This design was run with modified .lib files in place of the original ASAP7 PDK's. Gate delays, capacitances and power were changed (see the excerpt below), so these are not the results of the original ASAP7. The PDK's .lef, .gds and wire RC files are unchanged.

$ cat src/rtl/conv_output_packer_pkg.sv
// Shared definitions for the convolution output packer.
// Holds the default geometry constants, the FSM state encoding and the
// end-of-frame condition value that the controller also uses.
package conv_output_packer_pkg;

   localparam int unsigned CONV_DATA_W = 16;  // output word width (columns per row)
   localparam int unsigned CONV_ADDR_W = 12;  // SRAM address width
   localparam int unsigned CONV_COL_W  = 4;   // column index width

   // Kept identical to the controller's frame-end marker.
   localparam logic [15:0] END_CONDITION = 16'h00FF;

   typedef enum logic [1:0] {
      IDLE    = 2'b00,
      COLLECT = 2'b01,
      FLUSH   = 2'b10,
      DONE    = 2'b11
   } state_t;

endpackage

$ cat src/rtl/conv_output_packer_fsm.sv
// Frame-level control for the output packer.
// Ports:
//   clk_i, rst_i         clock, asynchronous active-high reset
//   start_i              begin a new frame (honoured only in IDLE)
//   in_valid_i           pixel beat valid
//   frame_last_i         beat is the last pixel of the frame
//   state_o              current state
//   busy_o               high from the cycle after start until DONE ends
//   done_o               one-cycle pulse after the final word write
//   err_drop_o           sticky: a beat arrived outside COLLECT
module packer_fsm
   import conv_output_packer_pkg::*;
(
   input  logic   clk_i,
   input  logic   rst_i,
   input  logic   start_i,
   input  logic   in_valid_i,
   input  logic   frame_last_i,
   output state_t state_o,
   output logic   busy_o,
   output logic   done_o,
   output logic   err_drop_o
);

   state_t state_q, state_d;
   logic   err_drop_q, err_drop_d;

   always_ff @(posedge clk_i or posedge rst_i) begin
      if (rst_i) begin
         state_q    <= IDLE;
         err_drop_q <= 1'b0;
      end else begin
         state_q    <= state_d;
         err_drop_q <= err_drop_d;
      end
   end

   always_comb begin
      state_d    = state_q;
      err_drop_d = err_drop_q;
      busy_o     = 1'b0;
      done_o     = 1'b0;
      case (state_q)
         IDLE: begin
            if (start_i) begin
               state_d    = COLLECT;
               err_drop_d = 1'b0;
            end
         end
         COLLECT: begin
            busy_o = 1'b1;
            if (in_valid_i && frame_last_i) state_d = FLUSH;
         end
         FLUSH: begin
            busy_o  = 1'b1;
            state_d = DONE;
         end
         DONE: begin
            busy_o  = 1'b1;
            done_o  = 1'b1;
            state_d = IDLE;
         end
         default: state_d = IDLE;
      endcase
      // A stray beat outranks the clear from a coincident start.
      if (in_valid_i && (state_q != COLLECT)) err_drop_d = 1'b1;
   end

   assign state_o    = state_q;
   assign err_drop_o = err_drop_q;

endmodule

$ cat src/rtl/conv_output_packer.sv
// Write-back stage of the binary 3x3 convolution pipeline.
// Packs one output pixel per beat into DATA_W-bit row words (column 0 in the
// MSB) and issues one single-cycle SRAM write per row.
// Ports:
//   clk, reset_b          clock, asynchronous active-high reset
//   start                 one-cycle pulse: begin a new frame
//   in_valid/in_pixel     pixel beat and its value
//   in_col/in_waddr       column within row, SRAM address of the row
//   in_row_last           last beat of the row (forces a write)
//   in_frame_last         last beat of the frame (also forces a write)
//   dut_sram_write_*      SRAM write port (address/data hold between strobes)
//   busy, done            frame status
//   words_written         saturating count of words written this frame
//   err_drop              sticky: a beat arrived while not collecting
module conv_output_packer
   import conv_output_packer_pkg::*;
#(
   parameter int unsigned DATA_W = CONV_DATA_W,
   parameter int unsigned ADDR_W = CONV_ADDR_W,
   parameter int unsigned COL_W  = CONV_COL_W
) (
   input  logic              clk,
   input  logic              reset_b,
   input  logic              start,
   input  logic              in_valid,
   input  logic              in_pixel,
   input  logic [COL_W-1:0]  in_col,
   input  logic [ADDR_W-1:0] in_waddr,
   input  logic              in_row_last,
   input  logic              in_frame_last,
   output logic [ADDR_W-1:0] dut_sram_write_address,
   output logic [DATA_W-1:0] dut_sram_write_data,
   output logic              dut_sram_write_enable,
   output logic              busy,
   output logic              done,
   output logic [ADDR_W-1:0] words_written,
   output logic              err_drop
);

   state_t state;

   logic [DATA_W-1:0] acc_q, acc_d, acc_beat;
   logic [DATA_W-1:0] wdata_q, wdata_d;
   logic [ADDR_W-1:0] waddr_q, waddr_d;
   logic [ADDR_W-1:0] ww_q, ww_d;
   logic              we_q, we_d;

   packer_fsm u_fsm (
      .clk_i        (clk),
      .rst_i        (reset_b),
      .start_i      (start),
      .in_valid_i   (in_valid),
      .frame_last_i (in_frame_last),
      .state_o      (state),
      .busy_o       (busy),
      .done_o       (done),
      .err_drop_o   (err_drop)
   );

   // Accumulator with the current beat merged in; column c lands on bit DATA_W-1-c.
   always_comb begin
      acc_beat = acc_q;
      for (int unsigned i = 0; i < DATA_W; i++) begin
         if (COL_W'(DATA_W - 1 - i) == in_col) acc_beat[i] = in_pixel;
      end
   end

   always_comb begin
      acc_d   = acc_q;
      wdata_d = wdata_q;
      waddr_d = waddr_q;
      ww_d    = ww_q;
      we_d    = 1'b0;
      if ((state == IDLE) && start) begin
         acc_d = '0;
         ww_d  = '0;
      end else if ((state == COLLECT) && in_valid) begin
         if (in_row_last || in_frame_last) begin
            // Word leaves with this beat's bit; accumulator restarts for the next row.
            we_d    = 1'b1;
            wdata_d = acc_beat;
            waddr_d = in_waddr;
            acc_d   = '0;
            if (ww_q != '1) ww_d = ww_q + ADDR_W'(1);
         end else begin
            acc_d = acc_beat;
         end
      end
   end

   always_ff @(posedge clk or posedge reset_b) begin
      if (reset_b) begin
         acc_q   <= '0;
         wdata_q <= '0;
         waddr_q <= '0;
         ww_q    <= '0;
         we_q    <= 1'b0;
      end else begin
         acc_q   <= acc_d;
         wdata_q <= wdata_d;
         waddr_q <= waddr_d;
         ww_q    <= ww_d;
         we_q    <= we_d;
      end
   end

   assign dut_sram_write_address = waddr_q;
   assign dut_sram_write_data    = wdata_q;
   assign dut_sram_write_enable  = we_q;
   assign words_written          = ww_q;

endmodule

$ cat config.mk
export PLATFORM = asap7
export DESIGN_NAME = conv_output_packer
export DESIGN_NICKNAME = d
export VERILOG_FILES = /design/src/rtl/conv_output_packer_pkg.sv /design/src/rtl/conv_output_packer_fsm.sv /design/src/rtl/conv_output_packer.sv
export SDC_FILE = /design/constraint.sdc
export NUM_CORES = 1
export LEC_CHECK = 0
export ABC_AREA = 1
export BC_NLDM_LIB_FILES = /design/modified/asap7sc7p5t_AO_RVT_FF_nldm_211120.lib /design/modified/asap7sc7p5t_INVBUF_RVT_FF_nldm_220122.lib /design/modified/asap7sc7p5t_OA_RVT_FF_nldm_211120.lib /design/modified/asap7sc7p5t_SIMPLE_RVT_FF_nldm_211120.lib /design/modified/asap7sc7p5t_SEQ_RVT_FF_nldm_220123.lib
export BUFFER_PORTS_ARGS = -buffer_cell BUFx4_ASAP7_75t_R
export CORE_UTILIZATION = 49
export CORNER = BC
export DETAILED_ROUTE_END_ITERATION = 10
export GPL_TIMING_DRIVEN = 1
export PLACE_DENSITY = 0.76
export SYNTH_ARGS = -nofsm -noshare
export SYNTH_HDL_FRONTEND = slang
export SYNTH_HIERARCHICAL = 1
export SYNTH_MINIMUM_KEEP_SIZE = 0
export SYNTH_SLANG_ARGS = --single-unit
$ cat constraint.sdc
# times in ps, capacitances in fF
create_clock -name clk -period 264 [get_ports clk]
set_input_delay 39.6 -clock clk [delete_from_list [all_inputs] [get_ports clk]]
set_output_delay 39.6 -clock clk [all_outputs]
set_load 2 [all_outputs]
$ cat asap7_excerpts/config.mk
# Excerpt of asap7/config.mk
# A value set with ?= is a default, which the design's own settings replace.
export DONT_USE_CELLS          = *x1p*_ASAP7* *xp*_ASAP7*
export DONT_USE_CELLS          += SDF* ICG*
export MIN_ROUTING_LAYER       ?= M2
export MIN_CLK_ROUTING_LAYER   ?= M4
export MAX_ROUTING_LAYER       ?= M7
$ cat asap7_excerpts/tech.lef
# Excerpt of asap7/lef/asap7_tech_1x_201209.lef
LAYER M2
  TYPE ROUTING ;
  DIRECTION HORIZONTAL ;
  WIDTH 0.018 ;
  PITCH 0.045 0.036 ;
END M2
LAYER M3
  TYPE ROUTING ;
  DIRECTION VERTICAL ;
  PITCH 0.036 ;
  WIDTH 0.018 ;
END M3
LAYER M4
  TYPE ROUTING ;
  DIRECTION HORIZONTAL ;
  PITCH 0.048 ;
  WIDTH 0.024 ;
END M4
LAYER M5
  TYPE ROUTING ;
  DIRECTION VERTICAL ;
  PITCH 0.048 ;
  WIDTH 0.024 ;
END M5
LAYER M6
  TYPE ROUTING ;
  DIRECTION HORIZONTAL ;
  PITCH 0.064 ;
  WIDTH 0.032 ;
END M6
LAYER M7
  TYPE ROUTING ;
  DIRECTION VERTICAL ;
  PITCH 0.064 ;
  WIDTH 0.032 ;
  TYPE ROUTING ;
  DIRECTION VERTICAL ;
END M7
# Excerpt of asap7/lef/asap7sc7p5t_28_R_1x_220121a.lef
SITE asap7sc7p5t
  CLASS CORE ;
  SIZE 0.054 BY 0.270 ;
END asap7sc7p5t
$ cat asap7_excerpts/setRC.tcl
# Excerpt of asap7/setRC.tcl
# kohm/um and fF/um, for estimates until the routed wires are extracted.
set_layer_rc -layer M2 -resistance 4.62311E-02 -capacitance 1.84542E-01
set_layer_rc -layer M3 -resistance 3.63251E-02 -capacitance 1.53955E-01
set_layer_rc -layer M4 -resistance 2.03083E-02 -capacitance 1.89434E-01
set_layer_rc -layer M5 -resistance 1.93005E-02 -capacitance 1.71593E-01
set_layer_rc -layer M6 -resistance 1.18619E-02 -capacitance 1.76146E-01
set_layer_rc -layer M7 -resistance 1.25311E-02 -capacitance 1.47030E-01
set_wire_rc -signal -resistance 3.23151E-02 -capacitance 1.73323E-01
set_wire_rc -clock -resistance 5.13971E-02 -capacitance 1.44549E-01
$ cat asap7_excerpts/modified/cells.lib
/* Modified .lib (not the original ASAP7 values) */
/* An excerpt, not the whole library; the values are the modified ones that the flow read. Cells:
   for some kinds of gate, the type with the most total area after synthesis of run 1. It also
   covers part of the worst setup path after synthesis of run 1. Delay tables are given for some
   arcs of that path, cut to the rows and columns near its slews and loads. Where several tables fit
   an arc's edges, the slowest sets its delay; tables that set no delay on this path are left out.
   Further tables are examples, with their first few index points only. Units and nominal
   conditions, the same in each file, are given once. Everything else is left out. */
/* /design/modified/asap7sc7p5t_AO_RVT_FF_nldm_211120.lib (modified) */
library (asap7sc7p5t_AO_RVT_FF_nldm_211120) {
  delay_model : table_lookup;
  capacitive_load_unit (1,ff);
  leakage_power_unit : "1pW";
  time_unit : "1ps";
  voltage_unit : "1V";
  nom_voltage : 0.77;
  lu_table_template (delay_template_7x7_x1) {
    variable_1 : input_net_transition;
    variable_2 : total_output_net_capacitance;
  }
  cell (AO21x2_ASAP7_75t_R) {
    area : 0.10206;
    pin (Y) {
      direction : output;
      function : "(A1 * A2) + (B)";
      timing () {
        related_pin : "B";
        timing_sense : positive_unate;
        timing_type : combinational;
        when : "(!A1 * A2)";
        cell_rise (delay_template_7x7_x1) {
          index_1 ("5, 10");
          index_2 ("1.44, 2.88");
          values ( \
            "12.0589, 14.3673", \
            "13.664, 15.9705" \
          );
        }
      }
    }
    pin (A1) {
      direction : input;
      capacitance : 0.669206;
    }
    pin (A2) {
      direction : input;
      capacitance : 0.686403;
    }
    pin (B) {
      direction : input;
      capacitance : 0.686676;
    }
  }
  cell (AOI21x1_ASAP7_75t_R) {
    area : 0.11664;
    leakage_power () {
      value : 47.6676;
    }
    pin (Y) {
      direction : output;
      function : "(!A1 * !B) + (!A2 * !B)";
    }
    pin (A1) {
      direction : input;
      capacitance : 1.33897;
    }
    pin (A2) {
      direction : input;
      capacitance : 1.17695;
    }
    pin (B) {
      direction : input;
      capacitance : 1.34095;
    }
  }
}
/* /design/modified/asap7sc7p5t_INVBUF_RVT_FF_nldm_220122.lib (modified) */
library (asap7sc7p5t_INVBUF_RVT_FF_nldm_211120) {
  lu_table_template (delay_template_7x7_x1) {
    variable_1 : input_net_transition;
    variable_2 : total_output_net_capacitance;
  }
  power_lut_template (power_template_7x7_x1) {
    variable_1 : input_transition_time;
    variable_2 : total_output_net_capacitance;
  }
  cell (BUFx6f_ASAP7_75t_R) {
    area : 0.1458;
    leakage_power () {
      value : 198.307;
    }
    pin (Y) {
      direction : output;
      function : "A";
      timing () {
        related_pin : "A";
        timing_sense : positive_unate;
        timing_type : combinational;
        cell_rise (delay_template_7x7_x1) {
          index_1 ("20, 40");
          index_2 ("2.88, 5.76, 11.52");
          values ( \
            "19.4188, 21.5901, 25.3044", \
            "23.8298, 26.0619, 29.8693" \
          );
        }
      }
    }
    pin (A) {
      direction : input;
      capacitance : 1.69311;
    }
  }
  cell (INVx1_ASAP7_75t_R) {
    area : 0.04374;
    leakage_power () {
      value : 18.9174;
    }
    pin (Y) {
      direction : output;
      function : "!A";
      internal_power () {
        related_pin : "A";
        rise_power (power_template_7x7_x1) {
          index_1 ("5, 10");
          index_2 ("0.72, 1.44, 2.88");
          values ( \
            "0.154553, 0.159175, 0.162968", \
            "0.148808, 0.15159, 0.154405" \
          );
        }
      }
    }
    pin (A) {
      direction : input;
      capacitance : 0.984551;
    }
  }
  cell (INVx3_ASAP7_75t_R) {
    area : 0.0729;
    pin (Y) {
      direction : output;
      function : "!A";
      timing () {
        related_pin : "A";
        timing_sense : negative_unate;
        timing_type : combinational;
        cell_fall (delay_template_7x7_x1) {
          index_1 ("20, 40, 80");
          index_2 ("1.44, 2.88");
          values ( \
            "7.63395, 10.3787", \
            "9.47192, 13.0745", \
            "11.5438, 16.3499" \
          );
        }
      }
    }
    pin (A) {
      direction : input;
      capacitance : 2.82161;
    }
  }
}
/* /design/modified/asap7sc7p5t_OA_RVT_FF_nldm_211120.lib (modified) */
library (asap7sc7p5t_OA_RVT_FF_nldm_211120) {
  lu_table_template (delay_template_7x7_x1) {
    variable_1 : input_net_transition;
    variable_2 : total_output_net_capacitance;
  }
  cell (OAI21x1_ASAP7_75t_R) {
    area : 0.11664;
    leakage_power () {
      value : 65.018;
    }
    pin (Y) {
      direction : output;
      function : "(!A1 * !A2) + (!B)";
      timing () {
        related_pin : "A1";
        timing_sense : negative_unate;
        timing_type : combinational;
        cell_rise (delay_template_7x7_x1) {
          index_1 ("5, 10");
          index_2 ("0.72, 1.44");
          values ( \
            "9.75885, 12.2113", \
            "11.6858, 14.0997" \
          );
        }
      }
    }
    pin (A1) {
      direction : input;
      capacitance : 1.79685;
    }
    pin (A2) {
      direction : input;
      capacitance : 1.56443;
    }
    pin (B) {
      direction : input;
      capacitance : 1.99939;
    }
  }
}
/* /design/modified/asap7sc7p5t_SIMPLE_RVT_FF_nldm_211120.lib (modified) */
library (asap7sc7p5t_SIMPLE_RVT_FF_nldm_250407) {
  lu_table_template (delay_template_7x7) {
    variable_1 : input_net_transition;
    variable_2 : total_output_net_capacitance;
  }
  power_lut_template (power_template_7x7) {
    variable_1 : input_transition_time;
    variable_2 : total_output_net_capacitance;
  }
  cell (AND2x2_ASAP7_75t_R) {
    area : 0.08748;
    cell_leakage_power : 88.6478;
    leakage_power () {
      value : 88.6478;
    }
    pin (Y) {
      direction : output;
      function : "(A * B)";
      timing () {
        related_pin : "A";
        timing_sense : positive_unate;
        timing_type : combinational;
        cell_rise (delay_template_7x7) {
          index_1 ("5, 10, 20");
          index_2 ("1.44, 2.88, 5.76");
          values ( \
            "18.7645, 21.9776, 27.5201", \
            "20.017, 23.227, 28.7622", \
            "22.2523, 25.4793, 31.0309" \
          );
        }
      }
    }
    pin (A) {
      direction : input;
      capacitance : 0.616424;
    }
    pin (B) {
      direction : input;
      capacitance : 0.628942;
    }
  }
  cell (NAND2x1_ASAP7_75t_R) {
    area : 0.08748;
    cell_leakage_power : 37.2416;
    leakage_power () {
      value : 37.2416;
    }
    pin (Y) {
      direction : output;
      function : "(!A) + (!B)";
      internal_power () {
        related_pin : "B";
        rise_power (power_template_7x7) {
          index_1 ("5, 10");
          index_2 ("0.72, 1.44, 2.88");
          values ( \
            "0.269352, 0.294488, 0.317488", \
            "0.245665, 0.267473, 0.29284" \
          );
        }
      }
    }
    pin (A) {
      direction : input;
      capacitance : 1.02503;
    }
    pin (B) {
      direction : input;
      capacitance : 1.02652;
    }
  }
  cell (NAND2x2_ASAP7_75t_R) {
    area : 0.1458;
    pin (Y) {
      direction : output;
      function : "(!A) + (!B)";
      timing () {
        related_pin : "A";
        timing_sense : negative_unate;
        timing_type : combinational;
        cell_rise (delay_template_7x7) {
          index_1 ("20, 40");
          index_2 ("1.44, 2.88");
          values ( \
            "9.29115, 11.1377", \
            "12.4468, 14.8217" \
          );
        }
      }
    }
    pin (A) {
      direction : input;
      capacitance : 1.99414;
    }
    pin (B) {
      direction : input;
      capacitance : 2.11067;
    }
  }
  cell (NOR2x1_ASAP7_75t_R) {
    area : 0.08748;
    cell_leakage_power : 33.0285;
    leakage_power () {
      value : 33.0285;
    }
    pin (Y) {
      direction : output;
      function : "(!A * !B)";
      timing () {
        related_pin : "A";
        timing_sense : negative_unate;
        timing_type : combinational;
        cell_rise (delay_template_7x7) {
          index_1 ("5, 10");
          index_2 ("0.72, 1.44, 2.88");
          values ( \
            "8.3746, 10.7062, 15.2666", \
            "9.87886, 12.2849, 16.8681" \
          );
        }
      }
    }
    pin (A) {
      direction : input;
      capacitance : 1.07855;
    }
    pin (B) {
      direction : input;
      capacitance : 1.09315;
    }
  }
  cell (OR5x1_ASAP7_75t_R) {
    area : 0.11664;
    cell_leakage_power : 47.1914;
    leakage_power () {
      value : 47.1914;
    }
    pin (Y) {
      direction : output;
      function : "(A) + (B) + (C) + (D) + (E)";
      timing () {
        related_pin : "A";
        timing_sense : positive_unate;
        timing_type : combinational;
        cell_rise (delay_template_7x7) {
          index_1 ("5, 10, 20");
          index_2 ("0.72, 1.44");
          values ( \
            "13.0505, 15.3822", \
            "14.7042, 17.0356", \
            "17.4398, 19.7961" \
          );
        }
      }
    }
    pin (A) {
      direction : input;
      capacitance : 0.771582;
    }
    pin (B) {
      direction : input;
      capacitance : 0.71057;
    }
    pin (C) {
      direction : input;
      capacitance : 0.707845;
    }
    pin (D) {
      direction : input;
      capacitance : 0.708397;
    }
    pin (E) {
      direction : input;
      capacitance : 0.763843;
    }
  }
  cell (TIEHIx1_ASAP7_75t_R) {
    area : 0.04374;
    cell_leakage_power : 0.864846;
    leakage_power () {
      value : 0.864846;
    }
    pin (H) {
      direction : output;
      function : "1";
    }
  }
  cell (XOR2x2_ASAP7_75t_R) {
    area : 0.16038;
    cell_leakage_power : 127.753;
    leakage_power () {
      value : 127.753;
    }
    pin (Y) {
      direction : output;
      function : "(A * !B) + (!A * B)";
      timing () {
        related_pin : "A";
        timing_sense : non_unate;
        timing_type : combinational;
        cell_rise (delay_template_7x7) {
          index_1 ("5, 10");
          index_2 ("1.44, 2.88");
          values ( \
            "26.0527, 28.9684", \
            "27.7076, 30.628" \
          );
        }
      }
    }
    pin (A) {
      direction : input;
      capacitance : 1.21491;
    }
    pin (B) {
      direction : input;
      capacitance : 1.31972;
    }
  }
}
/* /design/modified/asap7sc7p5t_SEQ_RVT_FF_nldm_220123.lib (modified) */
library (asap7sc7p5t_SEQ_RVT_FF_nldm_220123) {
  lu_table_template (delay_template_7x7) {
    variable_1 : input_net_transition;
    variable_2 : total_output_net_capacitance;
  }
  power_lut_template (passive_power_template_7x1) {
    variable_1 : input_transition_time;
  }
  cell (DFFASRHQNx1_ASAP7_75t_R) {
    area : 0.37908;
    leakage_power () {
      value : 91.5221;
    }
    pin (QN) {
      direction : output;
      function : "IQN";
      timing () {
        related_pin : "CLK";
        timing_sense : non_unate;
        timing_type : rising_edge;
        cell_rise (delay_template_7x7) {
          index_1 ("5, 10, 20");
          index_2 ("5.76, 11.52");
          values ( \
            "48.1457, 62.3039", \
            "49.4581, 63.6481", \
            "51.7893, 65.974" \
          );
        }
      }
    }
    pin (CLK) {
      direction : input;
      capacitance : 0.62894;
      internal_power () {
        when : "(!D * !RESETN * !SETN * !QN)";
        rise_power (passive_power_template_7x1) {
          index_1 ("5, 10");
          values ( \
            "0.531855, 0.524159" \
          );
        }
      }
    }
    pin (D) {
      direction : input;
      capacitance : 0.779286;
    }
    pin (RESETN) {
      direction : input;
      capacitance : 1.00364;
    }
    pin (SETN) {
      direction : input;
      capacitance : 1.45558;
    }
    ff (IQN,IQNN) {
      clear : "!SETN";
      clocked_on : "CLK";
      next_state : "!D";
      preset : "!RESETN";
    }
  }
}
The following results are with the modified .lib, not the original.
# Yosys cells after proc, flatten, opt, wreduce, memory -nomap -nowiden
# Cells that the tools add are included.
[word_totals] input_bits=23 register_bits=60 word_cells=82 output_inout_bits=44
[classes] eq_ne=22 muxes=34 n_reduce_logical=17 bitwise=1 add_sub_neg=1
[ops] cell="$mux 12" count=4
[ops] cell="$mux 16" count=3
[ops] cell="$eq 4x4->1 const A" count=8
[ops] cell="$mux 1" count=24
[ops] cell="$eq 3x4->1 const A" count=4
[ops] cell="$add 12x1->12 const B" count=1
[ops] cell="$ne 12x12->1 const B" count=1
[ops] cell="$reduce_bool 2->1" count=5
[ops] cell="$eq 2x4->1 const A" count=2
[ops] cell="$pmux 2 s4" count=1
[ops] cell="$reduce_and 3->1" count=2
[ops] cell="$eq 1x4->1 const A" count=1
[ops] cell="$eq 2x2->1 const B" count=2
[ops] cell="$logic_and 1x1->1" count=4
[ops] cell="$logic_not 4->1" count=1
[ops] cell="$mux 2" count=2
[ops] cell="$ne 2x1->1 const B" count=2
[ops] cell="$reduce_and 2->1" count=2
[ops] cell="$reduce_or 3->1" count=1
[ops] cell="$eq 2x1->1 const B" count=1
[ops] cell="$logic_not 2->1" count=1
[ops] cell="$ne 2x2->1 const B" count=1
[ops] cell="$logic_or 1x1->1" count=1
[ops] cell="$not 1->1" count=1

# Depth between registers and ports, before layout
# Gate-level depths: netlist of run 1.
[logic_depth] word_depth=5 ltp_mapped=10 mapped_depth_nobuf=10

# Hierarchy
# Netlist of run 1, hierarchy kept.
[by_module_without_submodules] module="conv_output_packer" instances=1 area_each_um2=53.159 seq_area_each_um2=21.608 cells_per_inst=396
[by_module_without_submodules] module="packer_fsm" instances=1 area_each_um2=3.324 seq_area_each_um2=1.137 cells_per_inst=25

# Worst setup path after synthesis of run 1
# OpenSTA, ideal clock, no wires.
[synth_timing] path_type="register to register" from="reg u_fsm.state_q[0], in the netlist u_fsm/state_o[0]" to="reg waddr_q[10], in the netlist dut_sram_write_address[10]" t_arrival_ps=191.6 path_stages_with_launch=10 synth_period_minus_slack_ps=204.2 t_required_ps=251.4 setup_slack_ps=59.8 cell_sequence="DFFASRHQNx1 -> INVx5 -> NAND2x2 -> INVx2 -> NAND2x2 -> INVx3 -> NAND2x2 -> BUFx6f -> AND2x2 -> AO21x2"
[synth_between] elab_chain_cells=4
[synth_rtl] element="from (decl)" line_no="conv_output_packer_fsm.sv:25" rtl="state_t state_q, state_d;"
[synth_rtl] element="from (signal assigned)" line_no="conv_output_packer_fsm.sv:33" rtl="state_q <= state_d;"
[synth_rtl] element="$logic_not 2->1" line_no="conv_output_packer.sv:74" rtl="if ((state == IDLE) && start) begin"
[synth_rtl] element="$logic_and 1x1->1" line_no="conv_output_packer.sv:74"
[synth_rtl] element="$not 1->1 (no source line)"
[synth_rtl] element="$reduce_and 3->1 (no source line) *"
[synth_rtl] element="to (signal assigned)" line_no="conv_output_packer.sv:101" rtl="waddr_q <= waddr_d;"
[synth_rtl] element="to (decl)" line_no="conv_output_packer.sv:44" rtl="logic [ADDR_W-1:0] waddr_q, waddr_d;"
# Every way passes the cells marked *; elsewhere a longest branch is shown, timed or not.
# A chain may end at the register's enable or synchronous reset.

# Worst setup path in the final report of run 1
[layout_timing] from="reg u_fsm.state_q[0], in the netlist u_fsm/state_o[0]" to="reg ww_q[3], in the netlist words_written[3]"
[layout_between] elab_chain_cells=4
[layout_rtl] element="$eq 2x1->1 / $logic_not 2->1 (equally long branches)" line_no="conv_output_packer.sv:77, conv_output_packer.sv:74"
[layout_rtl] element="$logic_and 1x1->1 (on tied branches)" line_no="conv_output_packer.sv:77, conv_output_packer.sv:74"
[layout_rtl] element="$reduce_bool 2->1 (no source line)"
[layout_rtl] element="$reduce_and 3->1 (no source line)"
[layout_rtl] element="to (signal assigned)" line_no="conv_output_packer.sv:102" rtl="ww_q <= ww_d;"
[layout_rtl] element="to (decl)" line_no="conv_output_packer.sv:45" rtl="logic [ADDR_W-1:0] ww_q, ww_d;"
# Several ways; a longest one is shown, not always the timed one.

# Use of the excerpt's cells after synthesis of run 1
[synth_cell_usage] lib_cell="DFFASRHQNx1" count=60 area_um2=22.745
[synth_cell_usage] lib_cell="NAND2x1" count=93 area_um2=8.136
[synth_cell_usage] lib_cell="INVx1" count=78 area_um2=3.412
[synth_cell_usage] lib_cell="AOI21x1" count=20 area_um2=2.333
[synth_cell_usage] lib_cell="NOR2x1" count=22 area_um2=1.925
[synth_cell_usage] lib_cell="AO21x2" count=13 area_um2=1.327
[synth_cell_usage] lib_cell="AND2x2" count=15 area_um2=1.312
[synth_cell_usage] lib_cell="NAND2x2" count=9 area_um2=1.312
[synth_cell_usage] lib_cell="BUFx6f" count=7 area_um2=1.021
[synth_cell_usage] lib_cell="OR5x1" count=6 area_um2=0.700
[synth_cell_usage] lib_cell="XOR2x2" count=3 area_um2=0.481
[synth_cell_usage] lib_cell="OAI21x1" count=3 area_um2=0.350
[synth_cell_usage] lib_cell="INVx3" count=2 area_um2=0.146
[synth_cell_usage] lib_cell="TIEHIx1" count=2 area_um2=0.087
[synth_cell_usage] lib_cell="other types (14)" count=88 area_um2=11.197
[synth_cell_usage] lib_cell="all cells" count=421 area_um2=56.483

# Cell delays on the worst setup path before layout of run 1
# OpenSTA, ideal clock, no wires.
[synth_launch] path_type="register to register" launch_clock_arrival_ps=0.0
[synth_arcs] lib_cell="DFFASRHQNx1" pins="CLK -> QN" edge_in_out="rise -> rise" in_slew_ps=0.0 load_fF=10.07 cell_delay_ps=57.4
[synth_arcs] lib_cell="INVx5" pins="A -> Y" edge_in_out="rise -> fall" in_slew_ps=58.6 load_fF=8.09 cell_delay_ps=19.1
[synth_arcs] lib_cell="NAND2x2" pins="A -> Y" edge_in_out="fall -> rise" in_slew_ps=24.9 load_fF=1.90 cell_delay_ps=10.7
[synth_arcs] lib_cell="INVx2" pins="A -> Y" edge_in_out="rise -> fall" in_slew_ps=11.4 load_fF=2.11 cell_delay_ps=8.6
[synth_arcs] lib_cell="NAND2x2" pins="B -> Y" edge_in_out="fall -> rise" in_slew_ps=10.1 load_fF=7.13 cell_delay_ps=12.1
[synth_arcs] lib_cell="INVx3" pins="A -> Y" edge_in_out="rise -> fall" in_slew_ps=21.0 load_fF=2.11 cell_delay_ps=9.0
[synth_arcs] lib_cell="NAND2x2" pins="B -> Y" edge_in_out="fall -> rise" in_slew_ps=10.7 load_fF=12.99 cell_delay_ps=18.3
[synth_arcs] lib_cell="BUFx6f" pins="A -> Y" edge_in_out="rise -> rise" in_slew_ps=35.5 load_fF=6.16 cell_delay_ps=25.3
[synth_arcs] lib_cell="AND2x2" pins="A -> Y" edge_in_out="rise -> rise" in_slew_ps=13.2 load_fF=0.68 cell_delay_ps=19.0
[synth_arcs] lib_cell="AO21x2" pins="B -> Y" edge_in_out="rise -> rise" in_slew_ps=8.5 load_fF=0.78 cell_delay_ps=12.1
[synth_capture] t_arrival_ps=191.6 t_required_ps=251.4 setup_slack_ps=59.8

The following results are with the modified .lib, not the original.
==> results_dict.tcl, run 1 <==
set metrics [dict create \
    cp-end-kind "register" \
    cpMaxStageDelayCell "DFFASRHQNx1" \
    ys_types 28 \
    synth_top_area_share_pct 40.3 \
    hold_viol 0 \
    max_slew_margin_pct 63.5 \
    cap_violations 0 \
    wl_m2_um 390 \
    syn_inst 421 \
    max_slew.worst_pin.slew_ps 117 \
    clock_path_buffers 2 \
    p_leak_uw 0.0220 \
    fin_ws_ps 25.2 \
    required_ps 315 \
    setup_viol 0 \
    cts_tree "built" \
    finClkSkew_ps 4.60 \
    outcome "complete, no violations" \
    cts.htree.levels 3 \
    dp.cells 612 \
    dp_hpwl_um 725 \
    grt_remaining_overflow 0 \
    fp.dieW_um 12.7 \
    fmax_ghz 4.19 \
    drtIter0Drc 126 \
    period_share_pct 90.5 \
    cp.arrival_ps 290 \
    path_depth 8 \
    worst-path-max-fanout 11 \
    row_count 39 \
    clk_pin_slew_ps 23 \
    firstDrtPassIters 4 \
    timing.final.crit_period_ps 239 \
    drc 0 \
    area_growth_pct 22.4 \
    grt_pass1_vias 3614 \
    start_kind "register" \
    ir_worst_vdd_mv 12.3 \
    layout_common_cells "93 x NAND2x1, 77 x INVx1, 75 x BUFx4, 60 x DFFASRHQNx1, 60 x TIEHIx1" \
    layout-drive-gt1-share_pct 28.5 \
    ys_seq_elements 60 \
    synth_seq_area_share_pct 40.3 \
    power.density_mw_per_mm2 25400 \
    synth_area_leaders "DFFASRHQNx1 40%, NAND2x1 14%, NAND3x1 9.7%, INVx1 6.0%, AOI21x1 4.1%" \
    cts-root-buf "BUFx4" \
    syn_area_um2 56.5 \
    cp_common_cell "NAND2x1" \
    cts_setup_buffers 0 \
    crit_path_cell_trace "INVx5 > NOR2x2 > NAND2x1 > BUFx3 > INVx1 > AOI21x1 > NAND2x1 > NAND2x1" \
    wire_per_inst_um 1.55 \
    dr.max_layer_used "M5" \
    wl_m4_um 76 \
    start_util_pct 50.2 \
    vias 3776 \
    grt_start_max_net_pins 49 \
    dp_slack_ps 33.3 \
    final.setup.tns_ps 0 \
    worst-path-buf-inv 3 \
    die_h_um 12.7 \
    via_per_inst 5.88 \
    yosysWarnings 33 \
    dr_wl_m3_um 491 \
    final_cells 642 \
    hold_ws_ps 2.88 \
    syn_avg_cell_area_um2 0.134 \
    slew_violations 0 \
    crit_type "register to register" \
    antenna_cells 0 \
    numCtsBuffers 9 \
    hold_path.startpoint "in_frame_last" \
    drt_wl_total_um 994 \
    final_common_cell "NAND2x1" \
    rsz0062_at_grt "false" \
    dieArea_um2 162 \
    r2r_cells 8 \
    grt_pass1_wl_um 1670 \
    max_stage_delay_ps 63 \
    yosysTopAreaCell "DFFASRHQNx1" \
    critical-path-top-delay-family "buffers and inverters" \
    antenna_left 0 \
    num-fill-cells 589 \
    hp-class "primary input to register" \
    grtUsageTotal_pct 7.81 \
    num-nets-final 583 \
    reg2reg_from "u_fsm/state_o[0]" \
    gp_congestion 0.542 \
    crit_path_start "u_fsm/state_o[0]" \
    r2r_slack_ps 25 \
    core-area_um2 113 \
    ioPinCount 67 \
    clock_latency_ps 64 \
    portBuffers 66 \
    cts_sinks 60 \
    whs_path_depth 4 \
]
per-stage QoR:
stage	util (%)	cell area, um^2	total power [uW]
global placement	59.0	66.4	1460
floorplan	-	59.0	1290
global route	61.4	69.1	1810
detailed placement	59.0	66.4	1470
finish	61.4	69.1	1760
CTS	60.8	68.5	1760
cell families (layout without fill, tap and decap cells):
logic type,count (synthesis),in the layout,share of synthesized area (%)
AND/OR/NAND/NOR,195,195,37.1
buffers and inverters,101,186,10.8
AO/OA/AOI/OAI,60,60,10.8
flip-flops,60,60,40.3
XOR/XNOR,3,3,0.852
other,2,60,0.155
tightest hold or removal path, delay by kind of cell:
family | cells | cell delay [ps]
buffers and inverters | 1 | 19
and+or+nand+nor | 3 | 20
cell type report:
type | count | area (um^2) | area share [%]
multi-input combinational | 258 | 27.6 | 39.9
sequential | 60 | 22.7 | 32.9
timing repair buffer | 85 | 8.30 | 12.0
inverter | 86 | 4.04 | 5.84
tie | 60 | 2.62 | 3.80
tap | 78 | 2.27 | 3.29
clock buffer | 11 | 1.31 | 1.90
clock inverter | 4 | 0.262 | 0.380
layer usage:
metal,global-route usage (%),up-vias
M4,2.81,47
M7,0,-
M3,15.1,181
M5,2.62,0
M1,-,1500
M6,0,0
M2,18.0,2048
cells in the mapped netlist (all sizes together):
master,number
AND2,17
AO21,37
AOI21,20
BUF,15
DFFASRHQN,60
INV,86
NAND2,102
NAND3,35
NOR2,28
OAI21,3
OR2,3
OR4,4
OR5,6
TIEHI,2
XOR2,3
power by group:
group          switching, uW  leakage, uW  internal (uW)  total [uW]
sequential              70.7      0.00306            604         674
clock                    160     0.000896            139         300
combinational            409       0.0180            373         782
flip-flops by register name, summed over array words and instances, names as in the netlist:
name and cells:
acc_q 16, u_fsm/state_o 2, u_fsm/err_drop_o 1, dut_sram_write_data 16, dut_sram_write_enable 1, dut_sram_write_address 12, words_written 12
repair_timing:
action                     4_1_cts  5_1_grt
setup endpoints to repair        0        0
hold buffers                     6        9
resized for setup                0        0
hold endpoints to repair         8        9
path summary, 6_finish.rpt:
kind,endpoint
setup / recovery,words_written[3]
hold / removal,u_fsm/state_o[0]
setup reg to reg,words_written[3]
hold reg to reg,dut_sram_write_data[1]
max in group asynchronous,dut_sram_write_data[11]
min in group asynchronous,u_fsm/state_o[0]
Power figures use the tool's default switching activity.
==> inputs of run 2 (changes only) <==
Settings changed: ABC_AREA 1 to 0.
The following results are with the modified .lib, not the original.
==> run 2 against run 1 <==
Effect of this change: power rose by 12%; clock skew grew 0.59 ps; non-clock buffer count fell by 6; final cell count down 16%; critical path type unchanged; die area is 10% lower; sequential power rose by 21%.
==> results_dict.tcl, run 2 <==
set metrics [dict create \
    whs_path_depth 3 \
    antenna_left 0 \
    drt_wl_total_um 932 \
    power.density_mw_per_mm2 32100 \
    layout_common_cells "66 x BUFx4, 60 x DFFASRHQNx1, 60 x TIEHIx1, 54 x INVx1, 21 x AND2x2" \
    syn_inst 339 \
    clk_pin_slew_ps 33 \
    grt_pass1_wl_um 1560 \
    finClkSkew_ps 5.19 \
    cts_setup_buffers 0 \
    max_slew_margin_pct 63.1 \
    reg2reg_from "u_fsm/state_o[1]" \
    layout-drive-gt1-share_pct 36.7 \
    clock_latency_ps 64 \
    hold_viol 0 \
    timing.final.crit_period_ps 252 \
    ys_seq_elements 60 \
    core-area_um2 100 \
    wire_per_inst_um 1.73 \
    max_slew.worst_pin.slew_ps 118 \
    hold_path.startpoint "in_waddr[2]" \
    synth_top_area_share_pct 45.8 \
    firstDrtPassIters 3 \
    outcome "complete, no violations" \
    ctsResizeCount 0 \
    synth_ff_type "DFFASRHQNx1" \
    fp.dieW_um 12.1 \
    syn_area_um2 49.7 \
    area_growth_pct 23.4 \
    grtUsageTotal_pct 8.11 \
    period_share_pct 95.5 \
    cts-root-buf "BUFx2" \
    start_util_pct 49.5 \
    rsz0062_at_grt "false" \
    syn_avg_cell_area_um2 0.147 \
    yosysMostFrequentCell "DFFASRHQNx1" \
    grt_pass1_vias 3350 \
    row_count 37 \
    drc 0 \
    cap_violations 0 \
    ys_types 34 \
    synth_area_leaders "DFFASRHQNx1 46%, INVx1 4.9%, OAI22x1 4.7%, AOI21x1 4.5%, AND2x2 3.7%" \
    final.setup.tns_ps 0 \
    hp-class "primary input to register" \
    drtIter0Drc 66 \
    portBuffers 66 \
    cp.arrival_ps 304 \
    gp_congestion 0.538 \
    final_common_cell "BUFx4" \
    cts_sinks 60 \
    dieArea_um2 146 \
    crit_type "register to register" \
    cts_tree "built" \
    num-nets-final 485 \
    numCtsBuffers 9 \
    async_reset_ff_share_pct 100 \
    antenna_cells 0 \
    cts.htree.levels 3 \
    num-fill-cells 527 \
    min_to "dut_sram_write_address[2]" \
    via_per_inst 6.55 \
    grt_start_max_net_pins 30 \
    design_area_um2 61.3 \
    worst-path-max-fanout 19 \
    r2r_slack_ps 12 \
    dp_hpwl_um 663 \
    fmax_ghz 3.97 \
    slew_violations 0 \
    clock_path_buffers 2 \
    ioPinCount 67 \
    ir_worst_vdd_mv 9.71 \
    cp-end-kind "register" \
    holdBufCountCts 1 \
    synth_seq_area_share_pct 45.8 \
    die_h_um 12.1 \
    setup_viol 0 \
    r2r-end "dut_sram_write_address[6]" \
    yosysWarnings 33 \
    grt_remaining_overflow 0 \
    p_leak_uw 0.0199 \
    start_kind "register" \
    required_ps 316 \
    vias 3537 \
    synth_common_cells "60 x DFFASRHQNx1, 56 x INVx1, 21 x AND2x2, 20 x AO21x1, 19 x AOI21x1" \
    placed_cell_area_um2 60.0 \
    r2r_cells 5 \
    yosysTopAreaCell "DFFASRHQNx1" \
]
[run 2: cell count changes after synthesis, sizes merged, moves of 13 or more]
cell and delta:
NAND3 -35, OR3 +13, NOR2 -17, AO21 -17, OA21 +16, INV -27
NAND2 -97, OAI22 +16
[run 2: power breakdown]
group          internal (uW)  switching [uW]  leakage [uW]
logic                    475             444        0.0161
clock network           88.8             143      0.000560
registers                722            96.0       0.00321
[run 2: routing by layer]
metal | global-route usage [%] | routed length [um] | share of wire, %
M2 | 18.3 | 351 | 38
M3 | 15.6 | 452 | 48
M4 | 2.88 | 79 | 8.5
M5 | 3.29 | 46 | 4.9
M6 | 0 | 2 | 0.21
M7 | 0 | 0 | 0
[run 2: logic make-up after synthesis]
family,Yosys count,synth area share [%]
AO/OA/AOI/OAI,95,25.1
buffers and inverters,84,10.0
AND/OR/NAND/NOR,98,18.9
other,2,0.176
flip-flops,60,45.8
[run 2: area by class of cell]
type,instances,area (um^2),share of cell area (%)
inverter,59,2.67,4.35
timing repair buffer,79,8.08,13.2
tap,74,2.16,3.52
clock inverter,2,0.131,0.214
multi-input combinational,193,21.9,35.7
sequential,60,22.7,37.1
tie,60,2.62,4.28
clock buffer,13,1.05,1.71
[run 2: worst max-delay path by stage]
stage                     start                        end  cells past startpoint
2_1_floorplan  u_fsm/state_o[1]                   acc_q[9]                      7
3_3_place_gp   u_fsm/state_o[1]  dut_sram_write_address[4]                      5
3_5_place_dp   u_fsm/state_o[1]  dut_sram_write_address[6]                      5
4_1_cts        u_fsm/state_o[1]  dut_sram_write_address[6]                      5
5_1_grt        u_fsm/state_o[1]  dut_sram_write_address[4]                      5
6_report       u_fsm/state_o[1]  dut_sram_write_address[6]                      5
[run 2: worst max-delay path, cell delays in order (launching register included)]
cell,delay [ps]
DFFASRHQNx1,57
INVx3,27
OR3x1,36
INVx2,26
BUFx3,53
OA21x2,34
[run 2: metrics by stage]
step,instances,util (%),power [uW],setup slack [ps],hold WS [ps]
3_5_place_dp,523,59.8,1760,21.3,38.9
4_1_cts,539,61.1,1980,15.3,4.05
2_1_floorplan,397,-,1500,11.2,37.5
5_1_grt,540,61.1,2030,7.53,7.92
3_3_place_gp,523,59.8,1750,25.5,38.6
6_report,540,61.1,1970,11.9,14.2
